Note: the PDK is modified. The flow below ran on ASAP7 with modified .lib files, in which the cells' delays, pin capacitances and power were randomly rescaled. The results are therefore not those of the original ASAP7. The other PDK files (.lef, .gds, wire RC) are unchanged.

`config.mk`:
```
export PLATFORM = asap7
export DESIGN_NAME = serial_adder
export DESIGN_NICKNAME = d
export VERILOG_FILES = /design/src/rtl/serial_adder_pkg.sv /design/src/rtl/full_adder_bit.sv /design/src/rtl/serial_adder.sv
export SDC_FILE = /design/constraint.sdc
export NUM_CORES = 1
export LEC_CHECK = 0
export ABC_AREA = 1
export BC_NLDM_LIB_FILES = /design/modified/asap7sc7p5t_AO_RVT_FF_nldm_211120.lib /design/modified/asap7sc7p5t_INVBUF_RVT_FF_nldm_220122.lib /design/modified/asap7sc7p5t_OA_RVT_FF_nldm_211120.lib /design/modified/asap7sc7p5t_SIMPLE_RVT_FF_nldm_211120.lib /design/modified/asap7sc7p5t_SEQ_RVT_FF_nldm_220123.lib
export BUFFER_PORTS_ARGS = -buffer_cell BUFx4_ASAP7_75t_R
export CORE_UTILIZATION = 45
export CORNER = BC
export DETAILED_ROUTE_END_ITERATION = 7
export PLACE_DENSITY = 0.7
export SYNTH_ARGS = -nofsm -noshare
export SYNTH_HDL_FRONTEND = slang
export SYNTH_SLANG_ARGS = --single-unit
export TNS_END_PERCENT = 1
```
`constraint.sdc`:
```
# times in ps, capacitances in fF
create_clock -name clk -period 310 [get_ports clk]
set_input_delay 46.5 -clock clk [delete_from_list [all_inputs] [get_ports clk]]
set_output_delay 46.5 -clock clk [all_outputs]
set_load 10 [all_outputs]
```
`src/rtl/serial_adder_pkg.sv`:
```
// Shared parameters and helpers for the bit-serial adder.
package serial_adder_pkg;

    localparam int DEFAULT_WIDTH = 8;

    // Counter must reach WIDTH itself, hence WIDTH+1 states.
    function automatic int cnt_width(input int width);
        return $clog2(width + 1);
    endfunction

endpackage

```
`src/rtl/full_adder_bit.sv`:
```
// Combinational one-bit full adder cell.
module full_adder_bit (
    input  logic a,
    input  logic b,
    input  logic c_in,
    output logic sum,
    output logic c_out
);

    assign sum   = a ^ b ^ c_in;
    assign c_out = (a & b) | (a & c_in) | (b & c_in);

endmodule

```
`src/rtl/serial_adder.sv`:
```
// Bit-serial adder: full-adder cell plus LSB-first result accumulator.
module serial_adder
    import serial_adder_pkg::*;
#(
    parameter  int WIDTH = DEFAULT_WIDTH,
    localparam int CW    = cnt_width(WIDTH)
) (
    input  logic             clk,
    input  logic             rst_n,
    input  logic             a,
    input  logic             b,
    input  logic             c_in,
    input  logic             clear,
    output logic             sum,
    output logic             c_out,
    output logic [WIDTH-1:0] result,
    output logic [CW-1:0]    bit_cnt,
    output logic             done,
    output logic             overflow
);

    full_adder_bit u_fa (
        .a     (a),
        .b     (b),
        .c_in  (c_in),
        .sum   (sum),
        .c_out (c_out)
    );

    assign done = (bit_cnt == CW'(WIDTH));

    // Sum bits enter at the MSB so the first (LSB) bit ends up at bit 0.
    always_ff @(posedge clk or negedge rst_n) begin
        if (!rst_n) begin
            result   <= '0;
            bit_cnt  <= '0;
            overflow <= 1'b0;
        end else if (clear) begin
            result   <= '0;
            bit_cnt  <= '0;
            overflow <= 1'b0;
        end else if (!done) begin
            result  <= {sum, result[WIDTH-1:1]};
            bit_cnt <= bit_cnt + CW'(1);
            if (bit_cnt == CW'(WIDTH - 1))
                overflow <= c_out;
        end
    end

endmodule

```
`asap7_excerpts/config.mk`:
```
# Some lines of asap7/config.mk
# The design's config.mk overrides what is set with ?=.
export DONT_USE_CELLS          = *x1p*_ASAP7* *xp*_ASAP7*
export DONT_USE_CELLS          += SDF* ICG*
export IO_PLACER_H             ?= M4
export IO_PLACER_V             ?= M5
export MIN_ROUTING_LAYER       ?= M2
export MIN_CLK_ROUTING_LAYER   ?= M4
export MAX_ROUTING_LAYER       ?= M7
```
`asap7_excerpts/tech.lef`:
```
# Some lines of asap7/lef/asap7_tech_1x_201209.lef
LAYER M1
  TYPE ROUTING ;
  DIRECTION VERTICAL ;
  PITCH 0.036 ;
  WIDTH 0.018 ;
END M1
LAYER M2
  TYPE ROUTING ;
  DIRECTION HORIZONTAL ;
  WIDTH 0.018 ;
  PITCH 0.045 0.036 ;
END M2
LAYER M3
  TYPE ROUTING ;
  DIRECTION VERTICAL ;
  PITCH 0.036 ;
  WIDTH 0.018 ;
END M3
LAYER M4
  TYPE ROUTING ;
  DIRECTION HORIZONTAL ;
  PITCH 0.048 ;
  WIDTH 0.024 ;
END M4
LAYER M5
  TYPE ROUTING ;
  DIRECTION VERTICAL ;
  PITCH 0.048 ;
  WIDTH 0.024 ;
END M5
LAYER M6
  TYPE ROUTING ;
  DIRECTION HORIZONTAL ;
  PITCH 0.064 ;
  WIDTH 0.032 ;
END M6
LAYER M7
  TYPE ROUTING ;
  DIRECTION VERTICAL ;
  PITCH 0.064 ;
  WIDTH 0.032 ;
  TYPE ROUTING ;
  DIRECTION VERTICAL ;
END M7
# Some lines of asap7/lef/asap7sc7p5t_28_R_1x_220121a.lef
SITE asap7sc7p5t
  CLASS CORE ;
  SIZE 0.054 BY 0.270 ;
END asap7sc7p5t
```
`asap7_excerpts/setRC.tcl`:
```
# Some lines of asap7/setRC.tcl
# Resistance in kohm and capacitance in fF, per um of wire. Final timing uses extracted values instead.
set_layer_rc -layer M2 -resistance 4.62311E-02 -capacitance 1.84542E-01
set_layer_rc -layer M3 -resistance 3.63251E-02 -capacitance 1.53955E-01
set_layer_rc -layer M4 -resistance 2.03083E-02 -capacitance 1.89434E-01
set_layer_rc -layer M5 -resistance 1.93005E-02 -capacitance 1.71593E-01
set_layer_rc -layer M6 -resistance 1.18619E-02 -capacitance 1.76146E-01
set_layer_rc -layer M7 -resistance 1.25311E-02 -capacitance 1.47030E-01
set_wire_rc -signal -resistance 3.23151E-02 -capacitance 1.73323E-01
set_wire_rc -clock -resistance 5.13971E-02 -capacitance 1.44549E-01
```
`asap7_excerpts/modified/cells.lib`:
```
/* Modified .lib (not the original ASAP7 values) */
/* Excerpt of the modified library that the flow read. It holds, for a selection of cell families,
   the type with the most instances after synthesis of the first run. Some cells of the worst setup
   path after layout of the first run are included. Some of that path's arcs have their delay table,
   with only the index points near the path's slews and loads. The other tables are samples, cut to
   their first index points. Units and nominal conditions, the same in each file, are given once.
   Everything else is left out. */
/* /design/modified/asap7sc7p5t_AO_RVT_FF_nldm_211120.lib (modified) */
library (asap7sc7p5t_AO_RVT_FF_nldm_211120) {
  delay_model : table_lookup;
  capacitive_load_unit (1,ff);
  leakage_power_unit : "1pW";
  time_unit : "1ps";
  voltage_unit : "1V";
  nom_voltage : 0.77;
  lu_table_template (delay_template_7x7_x1) {
    variable_1 : input_net_transition;
    variable_2 : total_output_net_capacitance;
  }
  cell (AOI21x1_ASAP7_75t_R) {
    area : 0.11664;
    leakage_power () {
      value : 61.4024;
    }
    pin (Y) {
      direction : output;
      function : "(!A1 * !B) + (!A2 * !B)";
      max_capacitance : 23.04;
      timing () {
        related_pin : "A1";
        timing_sense : negative_unate;
        timing_type : combinational;
        cell_rise (delay_template_7x7_x1) {
          index_1 ("5, 10, 20");
          index_2 ("0.36, 0.72");
          values ( \
            "10.0862, 11.8374", \
            "11.6751, 13.6219", \
            "13.8491, 16.0907" \
          );
        }
      }
    }
    pin (A1) {
      direction : input;
      capacitance : 0.979434;
    }
    pin (A2) {
      direction : input;
      capacitance : 0.860918;
    }
    pin (B) {
      direction : input;
      capacitance : 0.98088;
    }
  }
}
/* /design/modified/asap7sc7p5t_INVBUF_RVT_FF_nldm_220122.lib (modified) */
library (asap7sc7p5t_INVBUF_RVT_FF_nldm_211120) {
  lu_table_template (delay_template_7x7_x1) {
    variable_1 : input_net_transition;
    variable_2 : total_output_net_capacitance;
  }
  cell (BUFx2_ASAP7_75t_R) {
    area : 0.0729;
    leakage_power () {
      value : 53.9267;
    }
    pin (Y) {
      direction : output;
      function : "A";
      max_capacitance : 92.16;
    }
    pin (A) {
      direction : input;
      capacitance : 0.617435;
    }
  }
  cell (BUFx4_ASAP7_75t_R) {
    area : 0.10206;
    pin (Y) {
      direction : output;
      function : "A";
      max_capacitance : 184.32;
      timing () {
        related_pin : "A";
        timing_sense : positive_unate;
        timing_type : combinational;
        cell_fall (delay_template_7x7_x1) {
          index_1 ("10, 20, 40");
          index_2 ("2.88, 5.76, 11.52, 23.04");
          values ( \
            "24.339, 27.4474, 32.5335, 41.3573", \
            "28.4668, 31.557, 36.6409, 45.4305", \
            "35.8603, 39.0147, 44.1427, 52.8928" \
          );
        }
      }
    }
    pin (A) {
      direction : input;
      capacitance : 0.622704;
    }
  }
  cell (INVx1_ASAP7_75t_R) {
    area : 0.04374;
    leakage_power () {
      value : 15.6558;
    }
    pin (Y) {
      direction : output;
      function : "!A";
      max_capacitance : 46.08;
    }
    pin (A) {
      direction : input;
      capacitance : 0.526461;
    }
  }
  cell (INVx6_ASAP7_75t_R) {
    area : 0.11664;
    pin (Y) {
      direction : output;
      function : "!A";
      max_capacitance : 368.64;
      timing () {
        related_pin : "A";
        timing_sense : negative_unate;
        timing_type : combinational;
        cell_rise (delay_template_7x7_x1) {
          index_1 ("10, 20, 40, 80");
          index_2 ("5.76, 11.52, 23.04");
          values ( \
            "10.8757, 14.9415, 22.7924", \
            "14.1851, 19.5607, 27.8866", \
            "18.7796, 25.9629, 36.7824", \
            "25.1547, 34.7978, 48.9958" \
          );
        }
      }
    }
    pin (A) {
      direction : input;
      capacitance : 2.97723;
    }
  }
  cell (INVx8_ASAP7_75t_R) {
    area : 0.1458;
    pin (Y) {
      direction : output;
      function : "!A";
      max_capacitance : 368.64;
      timing () {
        related_pin : "A";
        timing_sense : negative_unate;
        timing_type : combinational;
        cell_fall (delay_template_7x7_x1) {
          index_1 ("40, 80, 160");
          index_2 ("5.76, 11.52");
          values ( \
            "13.6378, 19.3341", \
            "16.8437, 24.3265", \
            "20.2061, 30.1155" \
          );
        }
      }
    }
    pin (A) {
      direction : input;
      capacitance : 3.94347;
    }
  }
}
/* /design/modified/asap7sc7p5t_SIMPLE_RVT_FF_nldm_211120.lib (modified) */
library (asap7sc7p5t_SIMPLE_RVT_FF_nldm_250407) {
  lu_table_template (delay_template_7x7) {
    variable_1 : input_net_transition;
    variable_2 : total_output_net_capacitance;
  }
  power_lut_template (power_template_7x7) {
    variable_1 : input_transition_time;
    variable_2 : total_output_net_capacitance;
  }
  cell (AND3x1_ASAP7_75t_R) {
    area : 0.08748;
    cell_leakage_power : 43.2031;
    leakage_power () {
      value : 43.2031;
    }
    pin (Y) {
      direction : output;
      function : "(A * B * C)";
      max_capacitance : 46.08;
      timing () {
        related_pin : "A";
        timing_sense : positive_unate;
        timing_type : combinational;
        cell_rise (delay_template_7x7) {
          index_1 ("5, 10, 20");
          index_2 ("0.72, 1.44");
          values ( \
            "26.7774, 31.1295", \
            "28.9122, 33.24", \
            "33.1438, 37.4943" \
          );
        }
      }
    }
    pin (A) {
      direction : input;
      capacitance : 0.653322;
    }
    pin (B) {
      direction : input;
      capacitance : 0.612447;
    }
    pin (C) {
      direction : input;
      capacitance : 0.645417;
    }
  }
  cell (FAx1_ASAP7_75t_R) {
    area : 0.20412;
    cell_leakage_power : 119.253;
    leakage_power () {
      value : 119.253;
    }
    pin (CON) {
      direction : output;
      function : "(!A * !B) + (!A * !CI) + (!B * !CI)";
      max_capacitance : 46.08;
      timing () {
        related_pin : "A";
        timing_sense : negative_unate;
        timing_type : combinational;
        cell_rise (delay_template_7x7) {
          index_1 ("5, 10");
          index_2 ("0.72, 1.44, 2.88");
          values ( \
            "20.5073, 26.026, 36.9419", \
            "22.4846, 28.0218, 38.9702" \
          );
        }
      }
    }
    pin (SN) {
      direction : output;
      function : "(A * B * !CI) + (A * !B * CI) + (!A * B * CI) + (!A * !B * !CI)";
      max_capacitance : 46.08;
    }
    pin (A) {
      direction : input;
      capacitance : 2.34977;
    }
    pin (B) {
      direction : input;
      capacitance : 2.57828;
    }
    pin (CI) {
      direction : input;
      capacitance : 1.89898;
    }
  }
  cell (NAND2x1_ASAP7_75t_R) {
    area : 0.08748;
    cell_leakage_power : 43.8137;
    leakage_power () {
      value : 43.8137;
    }
    pin (Y) {
      direction : output;
      function : "(!A) + (!B)";
      max_capacitance : 46.08;
      internal_power () {
        related_pin : "B";
        rise_power (power_template_7x7) {
          index_1 ("5, 10, 20");
          index_2 ("0.72, 1.44, 2.88");
          values ( \
            "0.292661, 0.319973, 0.344963", \
            "0.266924, 0.29062, 0.318182", \
            "0.257825, 0.272001, 0.291019" \
          );
        }
      }
    }
    pin (A) {
      direction : input;
      capacitance : 0.873974;
    }
    pin (B) {
      direction : input;
      capacitance : 0.875246;
    }
  }
  cell (NAND2x2_ASAP7_75t_R) {
    area : 0.1458;
    pin (Y) {
      direction : output;
      function : "(!A) + (!B)";
      max_capacitance : 92.16;
      timing () {
        related_pin : "B";
        timing_sense : negative_unate;
        timing_type : combinational;
        cell_rise (delay_template_7x7) {
          index_1 ("10, 20, 40");
          index_2 ("11.52, 23.04");
          values ( \
            "24.0216, 40.9002", \
            "27.753, 44.6762", \
            "35.315, 52.3202" \
          );
        }
      }
    }
    pin (A) {
      direction : input;
      capacitance : 1.70026;
    }
    pin (B) {
      direction : input;
      capacitance : 1.79963;
    }
  }
  cell (NOR2x1_ASAP7_75t_R) {
    area : 0.08748;
    cell_leakage_power : 40.3682;
    leakage_power () {
      value : 40.3682;
    }
    pin (Y) {
      direction : output;
      function : "(!A * !B)";
      max_capacitance : 46.08;
      internal_power () {
        related_pin : "B";
        rise_power (power_template_7x7) {
          index_1 ("5, 10");
          index_2 ("0.72, 1.44, 2.88");
          values ( \
            "0.65271, 0.667794, 0.679926", \
            "0.635939, 0.648449, 0.664934" \
          );
        }
      }
    }
    pin (A) {
      direction : input;
      capacitance : 1.00228;
    }
    pin (B) {
      direction : input;
      capacitance : 1.01585;
    }
  }
  cell (NOR2x2_ASAP7_75t_R) {
    area : 0.1458;
    pin (Y) {
      direction : output;
      function : "(!A * !B)";
      max_capacitance : 92.16;
      timing () {
        related_pin : "B";
        timing_sense : negative_unate;
        timing_type : combinational;
        cell_fall (delay_template_7x7) {
          index_1 ("10, 20, 40");
          index_2 ("1.44, 2.88, 5.76");
          values ( \
            "10.4502, 13.3208, 18.4321", \
            "12.9557, 16.7519, 22.8329", \
            "16.308, 21.2426, 29.1927" \
          );
        }
      }
    }
    pin (A) {
      direction : input;
      capacitance : 1.93965;
    }
    pin (B) {
      direction : input;
      capacitance : 2.04845;
    }
  }
  cell (TIEHIx1_ASAP7_75t_R) {
    area : 0.04374;
    cell_leakage_power : 0.415126;
    leakage_power () {
      value : 0.415126;
    }
    pin (H) {
      direction : output;
      function : "1";
    }
  }
}
/* /design/modified/asap7sc7p5t_SEQ_RVT_FF_nldm_220123.lib (modified) */
library (asap7sc7p5t_SEQ_RVT_FF_nldm_220123) {
  lu_table_template (delay_template_7x7) {
    variable_1 : input_net_transition;
    variable_2 : total_output_net_capacitance;
  }
  power_lut_template (passive_power_template_7x1) {
    variable_1 : input_transition_time;
  }
  cell (DFFASRHQNx1_ASAP7_75t_R) {
    area : 0.37908;
    leakage_power () {
      value : 104.869;
    }
    pin (QN) {
      direction : output;
      function : "IQN";
      max_capacitance : 46.08;
      timing () {
        related_pin : "CLK";
        timing_sense : non_unate;
        timing_type : rising_edge;
        cell_fall (delay_template_7x7) {
          index_1 ("20, 40, 80");
          index_2 ("2.88, 5.76");
          values ( \
            "55.698, 66.1957", \
            "60.208, 70.7142", \
            "66.2159, 76.7173" \
          );
        }
      }
    }
    pin (CLK) {
      direction : input;
      capacitance : 0.543404;
      internal_power () {
        when : "(!D * !RESETN * !SETN * !QN)";
        rise_power (passive_power_template_7x1) {
          index_1 ("5, 10");
          values ( \
            "0.46161, 0.454931" \
          );
        }
      }
    }
    pin (D) {
      direction : input;
      capacitance : 0.673303;
    }
    pin (RESETN) {
      direction : input;
      capacitance : 0.867142;
    }
    pin (SETN) {
      direction : input;
      capacitance : 1.25762;
    }
    ff (IQN,IQNN) {
      clear : "!SETN";
      clocked_on : "CLK";
      next_state : "!D";
      preset : "!RESETN";
    }
  }
}
```
The following results are with the modified .lib, not the original.
Cells and area after synthesis of the first run, for the excerpt's cell types
{ "synth_cells_by_type": {"columns": ["cell_type", "n", "total_area_um2"], "rows": [
  ["NAND2x1", 30, 2.624],
  ["INVx1", 17, 0.744],
  ["DFFASRHQNx1", 13, 4.928],
  ["NOR2x1", 10, 0.875],
  ["AOI21x1", 2, 0.233],
  ["FAx1", 1, 0.204],
  ["INVx8", 1, 0.146],
  ["NAND2x2", 1, 0.146],
  ["NOR2x2", 1, 0.146],
  ["INVx6", 1, 0.117],
  ["AND3x1", 1, 0.087],
  ["BUFx2", 1, 0.073],
  ["TIEHIx1", 1, 0.044],
  ["types not in the excerpt (2)", 4, 0.773],
  ["total", 84, 11.139]
]} }

Worst setup path after layout of the first run, arc by arc
Loads are pin plus wire capacitance. Wire resistance can move a delay away from a plain table lookup.
{ "layout_path_start": {"path_kind": "register to output", "launch_clk_at_ps": 37.4} }
{ "layout_arcs": {"columns": ["cell_type", "arc", "edge_in_out", "wire_delay_in_ps", "input_slew_ps", "load_cap_fF", "arc_delay_ps"], "rows": [
  ["DFFASRHQNx1", "CLK->QN", "rise->fall", 0.0, 21.5, 4.13, 60.4],
  ["INVx6", "A->Y", "fall->rise", 0.5, 37.6, 4.90, 17.1],
  ["NOR2x2", "B->Y", "rise->fall", 0.4, 20.5, 1.84, 14.1],
  ["NAND2x2", "B->Y", "fall->rise", 0.1, 22.1, 11.90, 28.6],
  ["INVx8", "A->Y", "rise->fall", 0.8, 47.5, 11.37, 19.6],
  ["BUFx4", "A->Y", "fall->fall", 0.9, 26.9, 10.11, 37.4]
]} }
{ "layout_capture": {"arrival_time_ps": 218.3, "required_time_ps": 263.5, "slack_ps": 45.2} }

The following results are with the modified .lib, not the original.
==> results_dict.tcl, run 1 <==
set metrics [dict create \
    max_slew_margin_pct 82.9 \
    fin_skew_ps 2.17 \
    rows 18 \
    grt_remaining_overflow 0 \
    reg2reg_slack_ps 142 \
    fin_tns_setup_ps 0 \
    p_seq_share_pct 43.7 \
    cts_buffers 3 \
    fin_crit_sh_pct 85.4 \
    pwr-share-comb_pct 30.0 \
    cts_setup_buffers 0 \
    leakage_nw 4.43 \
    gp_congestion 0.486 \
    async_flop_share_pct 100 \
    die-area_um2 48.7 \
    stdcell_area_um2 15.0 \
    power_switching_w 0.0000515 \
    finalSetupViolations 0 \
    ys_top_cells_by_area "DFFASRHQNx1, NAND2x1, NOR2x1" \
    swShare_pct 37.3 \
    fillCellCount 135 \
    synth_common_cells "NAND2x1, INVx1, DFFASRHQNx1" \
    synth.distinct_cells 15 \
    power.internal_w 0.0000867 \
    worst_pin_slew_ps 54.9 \
    start_util_pct 46.6 \
    min_period_ps 265 \
    postRouteAntennaNets 0 \
    die_w_um 6.98 \
    worst_slack_ps 45.2 \
    finalWirelength_um 178 \
    layout-drive-gt1-share_pct 24.2 \
    synth_top_area_share_pct 44.2 \
    critPathRequiredTime_ps 264 \
    ioPinCount 22 \
    max_cap_violations 0 \
    grt_max_degree 14 \
    detailedPlace.worstSlack_ps 86.5 \
    tritoncts "done" \
    synth_warnings 1 \
    portBuffers 21 \
    worst-path-max-fanout 10 \
    clockBufferDepth 2 \
    m3_length_um 82 \
    via_per_inst 4.67 \
    finalNetCount 128 \
    clk_pin_slew_worst_paths_ps 22 \
    power.share.clock_pct 26.3 \
    rsz0062_at_grt "no" \
    hold_viol 0 \
    hpwlAfterDp_um 145 \
    grt_pass1_vias 719 \
    grt_usage_pct 5.10 \
    ctsHoldBuffers 0 \
    cts_resized 0 \
    synth_area_um2 11.1 \
    status "completed" \
    wl_m2_um 70 \
    core_um2 23.9 \
    slew_viol_final 0 \
    dr.pass1.iters 2 \
    ys_ff_latch 13 \
    crit_path_end_kind "primary output" \
    vias 729 \
    ir_drop_mv 2.87 \
    cts-root-buf "BUFx2" \
    synthToLayoutAreaGrowth_pct 35.1 \
    grt_pass1_wl_um 314 \
    syn_inst 84 \
    crit_type "reg2out" \
    initialDrtViolationCount 13 \
    placed_area_um2 14.8 \
    yosysMostFrequentCell "NAND2x1" \
    clk_latency_ps 37 \
    fmax_mhz 3780 \
    wire_per_inst_um 1.14 \
    dr_wl_m4_um 13 \
    drc_errors 0 \
    ys_seq_area_share_pct 44.2 \
    die_h_um 6.98 \
    antenna_cells 0 \
    synth_largest_area_cell "DFFASRHQNx1" \
    critPathLaunchType "flip-flop" \
    syn_area_per_cell_um2 0.133 \
    worstPathArrival_ps 218 \
    min_path_type "in2async" \
    synthFlopType "DFFASRHQNx1" \
    ctsHtreeMaxLevel 1 \
    power_per_cell_area_nw_per_um2 9190 \
    cts.sinks 13 \
]
## layout by cell type (no fill, tap or decap), types with 2 or more instances in the layout
| cell | Yosys | routed |
|---|---|---|
| NOR2x1 | 10 | 10 |
| NAND2x1 | 30 | 30 |
| BUFx2 | 1 | 3 |
| NAND3x1 | 3 | 3 |
| INVx1 | 17 | 18 |
| AOI21x1 | 2 | 2 |
| TIEHIx1 | 1 | 13 |
| DFFASRHQNx1 | 13 | 13 |
| BUFx4 | 0 | 21 |
## critical path, stage by stage, from the launching register on
cell	delay, ps
DFFASRHQNx1	60
INVx6	17
NOR2x2	14
NAND2x2	29
INVx8	20
BUFx4	37
## layer usage
metal	GRT usage, %	vias to the layer above	part of all wire [%]
M3	9.31	31	46
M2	10.4	388	39
M1	-	293	-
M7	0	-	0
M5	3.39	0	6.7
M6	0	0	0
M4	2.21	17	7.3
## final cells by class
class                   instances  area [µm²]  area share (%)
tie cells                      13       0.569            3.78
multi-input cells              50        5.09            33.8
clock inverters                 1      0.0437           0.291
repair buffers                 21        2.14            14.2
well taps                      36        1.05            6.98
inverters                      19        1.01            6.69
flip-flops and latches         13        4.93            32.8
clock buffers                   3       0.219            1.45
## metrics by stage
| step | instances | utilization, % | hold slack (ps) | total power, W |
|---|---|---|---|---|
| after floorplan | 96 | - | 28.1 | 0.0000909 |
| after global placement | 152 | 61.9 | 57.0 | 0.000104 |
| after detailed placement | 152 | 61.9 | 56.8 | 0.000104 |
| after CTS | 156 | 63.0 | 9.04 | 0.000140 |
| after global routing | 156 | 63.0 | 7.55 | 0.000143 |
| final | 156 | 63.0 | 9.53 | 0.000138 |
## power by group through the flow
stage	logic [W]	registers, W	clock network [W]
floorplan	0.0000289	0.0000620	0
global placement	0.0000416	0.0000622	0
detailed placement	0.0000416	0.0000623	0
CTS	0.0000418	0.0000605	0.0000372
global route	0.0000429	0.0000606	0.0000395
finish	0.0000414	0.0000604	0.0000364
## sequential cells by signal (all words and copies together) (netlist names)
name      flops
result        8
bit_cnt       4
overflow      1
## cells by family after synthesis
kind of cell	synth area share (%)
adder cells (fa/ha/maj)	1.83
flip-flops	44.2
buffers and inverters	9.69
AND/OR/NAND/NOR	41.8
AO/OA/AOI/OAI	2.09
other	0.393
## worst paths after layout
| check | from | cells after the start | end |
|---|---|---|---|
| setup / recovery | bit_cnt[2] | 5 | done |
| hold / removal | rst_n | 1 | bit_cnt[3] |
| setup reg to reg | bit_cnt[2] | 6 | result[4] |
| hold reg to reg | bit_cnt[2] | 1 | bit_cnt[2] |
| max in group asynchronous | rst_n | 1 | result[4] |
| min in group clk | clear | 2 | bit_cnt[3] |
Note: power is estimated with default switching activity, not from simulation.
==> inputs of run 2 (changes only) <==
ABC_AREA = default   (was 1)
CTS_BUF_LIST = BUFx8_ASAP7_75t_R   (was default)
PLACE_DENSITY = 0.71   (was 0.7)
The following results are with the modified .lib, not the original.
==> results_dict.tcl, run 2 <==
set metrics [dict create \
    core_um2 21.8 \
    regMostFlops "result" \
    clk_pin_slew_worst_paths_ps 12 \
    cts_buffers 3 \
    antenna_cells 0 \
    dr.pass1.iters 3 \
    clockBufferDepth 2 \
    finalWirelength_um 180 \
    worst_slack_ps 49.1 \
    final_common_cell "BUFx4" \
    worst_pin_slew_ps 51.7 \
    yosysMostFrequentCell "INVx1" \
    grt_usage_pct 5.59 \
    fin_skew_ps 1.30 \
    vias 704 \
    finalPower_w 0.000172 \
    syn_inst 67 \
    wire_per_inst_um 1.32 \
    swShare_pct 30.5 \
    gp_congestion 0.483 \
    synth_area_um2 10.4 \
    syn_area_per_cell_um2 0.155 \
    worstPathArrival_ps 214 \
    finalNetCount 110 \
    p_seq_share_pct 34.7 \
    leakage_nw 4.22 \
    portBuffers 21 \
    power_switching_w 0.0000526 \
    max_slew_margin_pct 83.9 \
    finalSetupViolations 0 \
    worst-path-max-fanout 10 \
    rsz0062_at_grt "no" \
    largest_register_ffs 8 \
    drc_errors 0 \
    crit_type "reg2out" \
    synthFlopType "DFFASRHQNx1" \
    reg_top3 "result x8, bit_cnt x4, overflow x1" \
    power_per_cell_area_nw_per_um2 12000 \
    ioPinCount 22 \
    ys_ff_latch 13 \
    layout-drive-gt1-share_pct 34.3 \
    ys_top_cells_by_area "DFFASRHQNx1, AOI211x1, AND5x1" \
    synthToLayoutAreaGrowth_pct 38.4 \
    finalCoreUtilization_pct 65.7 \
    crit_path_end_kind "primary output" \
    hold_viol 0 \
    most-common-layout-cells "BUFx4, INVx1, DFFASRHQNx1, TIEHIx1" \
    synth_largest_area_cell "DFFASRHQNx1" \
    postRouteAntennaNets 0 \
    clk_latency_ps 39 \
    detailedPlace.worstSlack_ps 89.5 \
    rows 17 \
    fin_crit_sh_pct 84.2 \
    start_util_pct 47.5 \
    cts_setup_buffers 0 \
    async_flop_share_pct 100 \
    synth_warnings 1 \
    fin_tns_setup_ps 0 \
    pwr-share-comb_pct 24.6 \
    die_h_um 6.80 \
    critPathRequiredTime_ps 264 \
    grt_pass1_wl_um 320 \
    status "completed" \
    critPathLaunchType "flip-flop" \
    hpwlAfterDp_um 140 \
    die_w_um 6.80 \
    min_period_ps 261 \
    die-area_um2 46.2 \
    grt_pass1_vias 748 \
    grt_max_degree 14 \
    synth_common_cells "INVx1, DFFASRHQNx1, AND5x1, AOI211x1, BUFx2" \
    min_path_type "in2async" \
    power.internal_w 0.000120 \
    via_per_inst 5.18 \
    slew_viol_final 0 \
    ir_drop_mv 4.69 \
    fmax_mhz 3830 \
    tritoncts "done" \
    cts-root-buf "BUFx8" \
    cts.sinks 13 \
    max_cap_violations 0 \
    ctsHoldBuffers 0 \
    initialDrtViolationCount 26 \
    cts_resized 0 \
    power.share.clock_pct 40.6 \
    hold_slack_ps 10.4 \
    ys_seq_area_share_pct 47.6 \
    ctsHtreeMaxLevel 1 \
    synth.distinct_cells 22 \
    synth_top_area_share_pct 47.6 \
    grt_remaining_overflow 0 \
]
==> run 2: cell count changes after synthesis, sizes merged, moves of 3 or more <==
cell    change
BUF         +5
NOR2       -11
AND5        +8
AOI211      +8
NAND3       -3
NAND2      -30
==> run 2: worst max-delay path: stages, from the launching register on <==
cell	delay, ps
DFFASRHQNx1	58
OR4x1	43
BUFx3	26
INVx1	14
BUFx4	32
==> run 2: final timing paths <==
check                           slack, ps          to  cells past startpoint  startpoint
worst max-delay path                   49        done                      4  bit_cnt[3]
worst min-delay path                   10  bit_cnt[3]                      1       rst_n
worst max register to register        121    overflow                      4  bit_cnt[2]
worst min register to register         58   result[0]                      1   result[1]
max in group asynchronous             288   result[1]                      1       rst_n
min in group clk                       32  bit_cnt[3]                      2       clear
==> run 2: cell families after synthesis <==
family                   Yosys count  share of synthesized area, %
buffers and inverters             24                          13.5
AND/OR/NAND/NOR                   15                          17.3
flip-flops                        13                          47.6
AO/OA/AOI/OAI                     12                          17.6
XOR/XNOR                           1                          1.55
adder cells (fa/ha/maj)            1                          1.97
other                              1                         0.423
==> run 2: area by class of cell <==
class	count	area, µm²
fill	123	7.48
sequential	13	4.93
multi-input combinational	29	3.98
timing repair buffer	25	2.49
tap	34	0.991
inverter	18	0.802
tie	13	0.569
clock buffer	3	0.525
clock inverter	1	0.0437
==> run 2: routing by layer <==
| layer | vias to the layer above | wire length (µm) | part of all wire [%] | global-route usage [%] |
|---|---|---|---|---|
| M7 | - | 0 | 0 | 0 |
| M6 | 0 | 0 | 0 | 0 |
| M5 | 0 | 8 | 4.4 | 2.44 |
| M4 | 13 | 17 | 9.4 | 2.29 |
| M3 | 42 | 90 | 50 | 10.9 |
| M2 | 370 | 63 | 35 | 11.9 |
| M1 | 279 | - | - | - |
==> run 2: stage by stage <==
stage,instance area [µm²],std cells
3_3_place_gp,13.8,132
3_5_place_dp,13.8,132
2_1_floorplan,10.9,79
6_report,14.3,136
5_1_grt,14.3,136
4_1_cts,14.3,136
==> run 2: power groups by stage <==
stage,registers [W],logic [W],clock network [W]
6_report,0.0000599,0.0000424,0.0000701
3_3_place_gp,0.0000610,0.0000424,0
4_1_cts,0.0000599,0.0000426,0.0000697
2_1_floorplan,0.0000618,0.0000289,0
5_1_grt,0.0000601,0.0000439,0.0000716
3_5_place_dp,0.0000611,0.0000425,0
==> inputs of run 3 (changes only) <==
PLACE_DENSITY = 0.74   (was 0.71)
clock period = 230 ps   (was 310 ps; I/O delays follow)
The following results are with the modified .lib, not the original.
==> results_dict.tcl, run 3 (synthesis gave the netlist of run 2 again) <==
set metrics [dict create \
    cts-root-buf "BUFx8" \
    die_h_um 6.80 \
    power_switching_w 0.0000759 \
    clk_pin_slew_worst_paths_ps 12 \
    status "completed" \
    max_cap_violations 0 \
    cts_buffers 3 \
    tritoncts "done" \
    dr_wl_m4_um 14 \
    fin_skew_ps 1.34 \
    cts.sinks 13 \
    vias 746 \
    core_um2 21.8 \
    drc_errors 0 \
    grt_usage_pct 6.18 \
    ioPinCount 22 \
    fmax_mhz 4480 \
    worst_pin_slew_ps 53.1 \
    power.internal_w 0.000166 \
    die-area_um2 46.2 \
    most-common-layout-cells "BUFx4, INVx1, DFFASRHQNx1, TIEHIx1" \
    rsz0062_at_grt "no" \
    path_buf_inv 2 \
    reg_top3 "result x8, bit_cnt x4, overflow x1" \
    crit_path_end_kind "primary output" \
    layout-drive-gt1-share_pct 42.1 \
    pwr-share-comb_pct 25.5 \
    slew_viol_final 0 \
    max_slew_margin_pct 83.4 \
    ctsHtreeMaxLevel 1 \
    finalWirelength_um 197 \
    hold_viol 0 \
    clockBufferDepth 2 \
    grt_pass1_wl_um 336 \
    wire_per_inst_um 1.40 \
    rows 17 \
    worst-path-max-fanout 5 \
    crit_type "reg2out" \
    dr.pass1.iters 3 \
    min_period_ps 223 \
    portBuffers 21 \
    finalNetCount 115 \
    finalSetupViolations 0 \
    via_per_inst 5.29 \
    gp_congestion 0.472 \
    grt_remaining_overflow 0 \
    antenna_cells 0 \
    largest_register_ffs 8 \
    initialDrtViolationCount 28 \
    layoutNonFillerInstCount 141 \
    power_per_cell_area_nw_per_um2 16300 \
    power.share.clock_pct 40.9 \
    final_common_cell "BUFx4" \
    critPathLaunchType "flip-flop" \
    regMostFlops "result" \
    die_w_um 6.80 \
    clk_latency_ps 40 \
    swShare_pct 31.4 \
    start_util_pct 47.5 \
    fin_tns_setup_ps 0 \
    m3_length_um 103 \
    grt_pass1_vias 800 \
    worstPathArrival_ps 189 \
    ir_drop_mv 4.84 \
    critPathTopFamily "flip-flops" \
    grt_max_degree 14 \
    hpwlAfterDp_um 154 \
    postRouteAntennaNets 0 \
    dp.cells 133 \
    synthToLayoutAreaGrowth_pct 43.4 \
    p_seq_share_pct 33.5 \
    fin_crit_sh_pct 97.1 \
    crit_chain "OR4x1, INVx2, BUFx4" \
    critPathRequiredTime_ps 196 \
    wl_m2_um 62 \
    max_stage_delay_ps 57 \
    cpMaxStageDelayCell "DFFASRHQNx1" \
    leakage_nw 4.54 \
    min_path_type "in2async" \
    finalCoreUtilization_pct 68.0 \
    cts_resized 0 \
]
run 3: changes by cell type in the layout (fill, tap and decap cells not counted), sizes merged:
cell  change
BUF       +5
run 3: path summary, 6_finish.rpt:
path                            startpoint          to  slack [ps]  cells past startpoint
worst max-delay path            bit_cnt[3]        done           7                      3
worst min register to register   result[6]   result[5]          58                      1
worst min-delay path                 rst_n  bit_cnt[1]          12                      2
min in group clk                     clear  bit_cnt[3]          18                      2
max in group asynchronous            rst_n   result[6]         206                      2
worst max register to register  bit_cnt[2]    overflow          45                      4
run 3: metal layers:
layer | track usage (%) | part of all wire (%) | up-vias
M1 | - | - | 289
M2 | 11.6 | 31 | 410
M3 | 12.1 | 52 | 32
M4 | 2.10 | 7.1 | 15
M5 | 4.78 | 8.6 | 0
M6 | 0 | 0 | 0
M7 | 0 | 0 | -
run 3: metrics by stage:
| step | cell area, µm² | setup WS (ps) | power (W) | hold WS (ps) |
|---|---|---|---|---|
| 6_report | 14.8 | 6.62 | 0.000242 | 12.3 |
| 5_1_grt | 14.8 | 1.38 | 0.000247 | 13.2 |
| 4_1_cts | 14.8 | 5.59 | 0.000243 | 12.4 |
| 3_5_place_dp | 13.9 | 29.8 | 0.000141 | 45.4 |
| 3_3_place_gp | 13.9 | 31.6 | 0.000141 | 45.4 |
| 2_1_floorplan | 10.9 | 1.73 | 0.000123 | 16.1 |
run 3: layout make-up:
class | count | area [µm²]
clock buffers | 3 | 0.525
clock inverters | 1 | 0.0729
fillers | 109 | 6.97
inverters | 18 | 0.860
multi-input cells | 29 | 3.98
flip-flops and latches | 13 | 4.93
well taps | 34 | 0.991
tie cells | 13 | 0.569
repair buffers | 30 | 2.92
run 3: power groups by stage:
stage / Clock [W] / Combinational (W) / Sequential (W)
CTS: 0.0000997 / 0.0000618 / 0.0000810
global placement: 0 / 0.0000557 / 0.0000852
finish: 0.0000989 / 0.0000616 / 0.0000810
detailed placement: 0 / 0.0000561 / 0.0000853
global route: 0.000102 / 0.0000636 / 0.0000812
floorplan: 0 / 0.0000390 / 0.0000836
run 3: timing repair:
| item | CTS | global route |
|---|---|---|
| endpoints found under the hold margin | 13 | 0 |
| hold buffers | 1 | 0 |
| setup endpoints to repair | 1 | 0 |
| setup buffers | 3 | 0 |
run 3: worst register-to-register path, stage by stage (launching register included):
cell and delay [ps]:
DFFASRHQNx1 48, BUFx3 25, NOR3x2 24, AO21x1 31, OA211x2 51
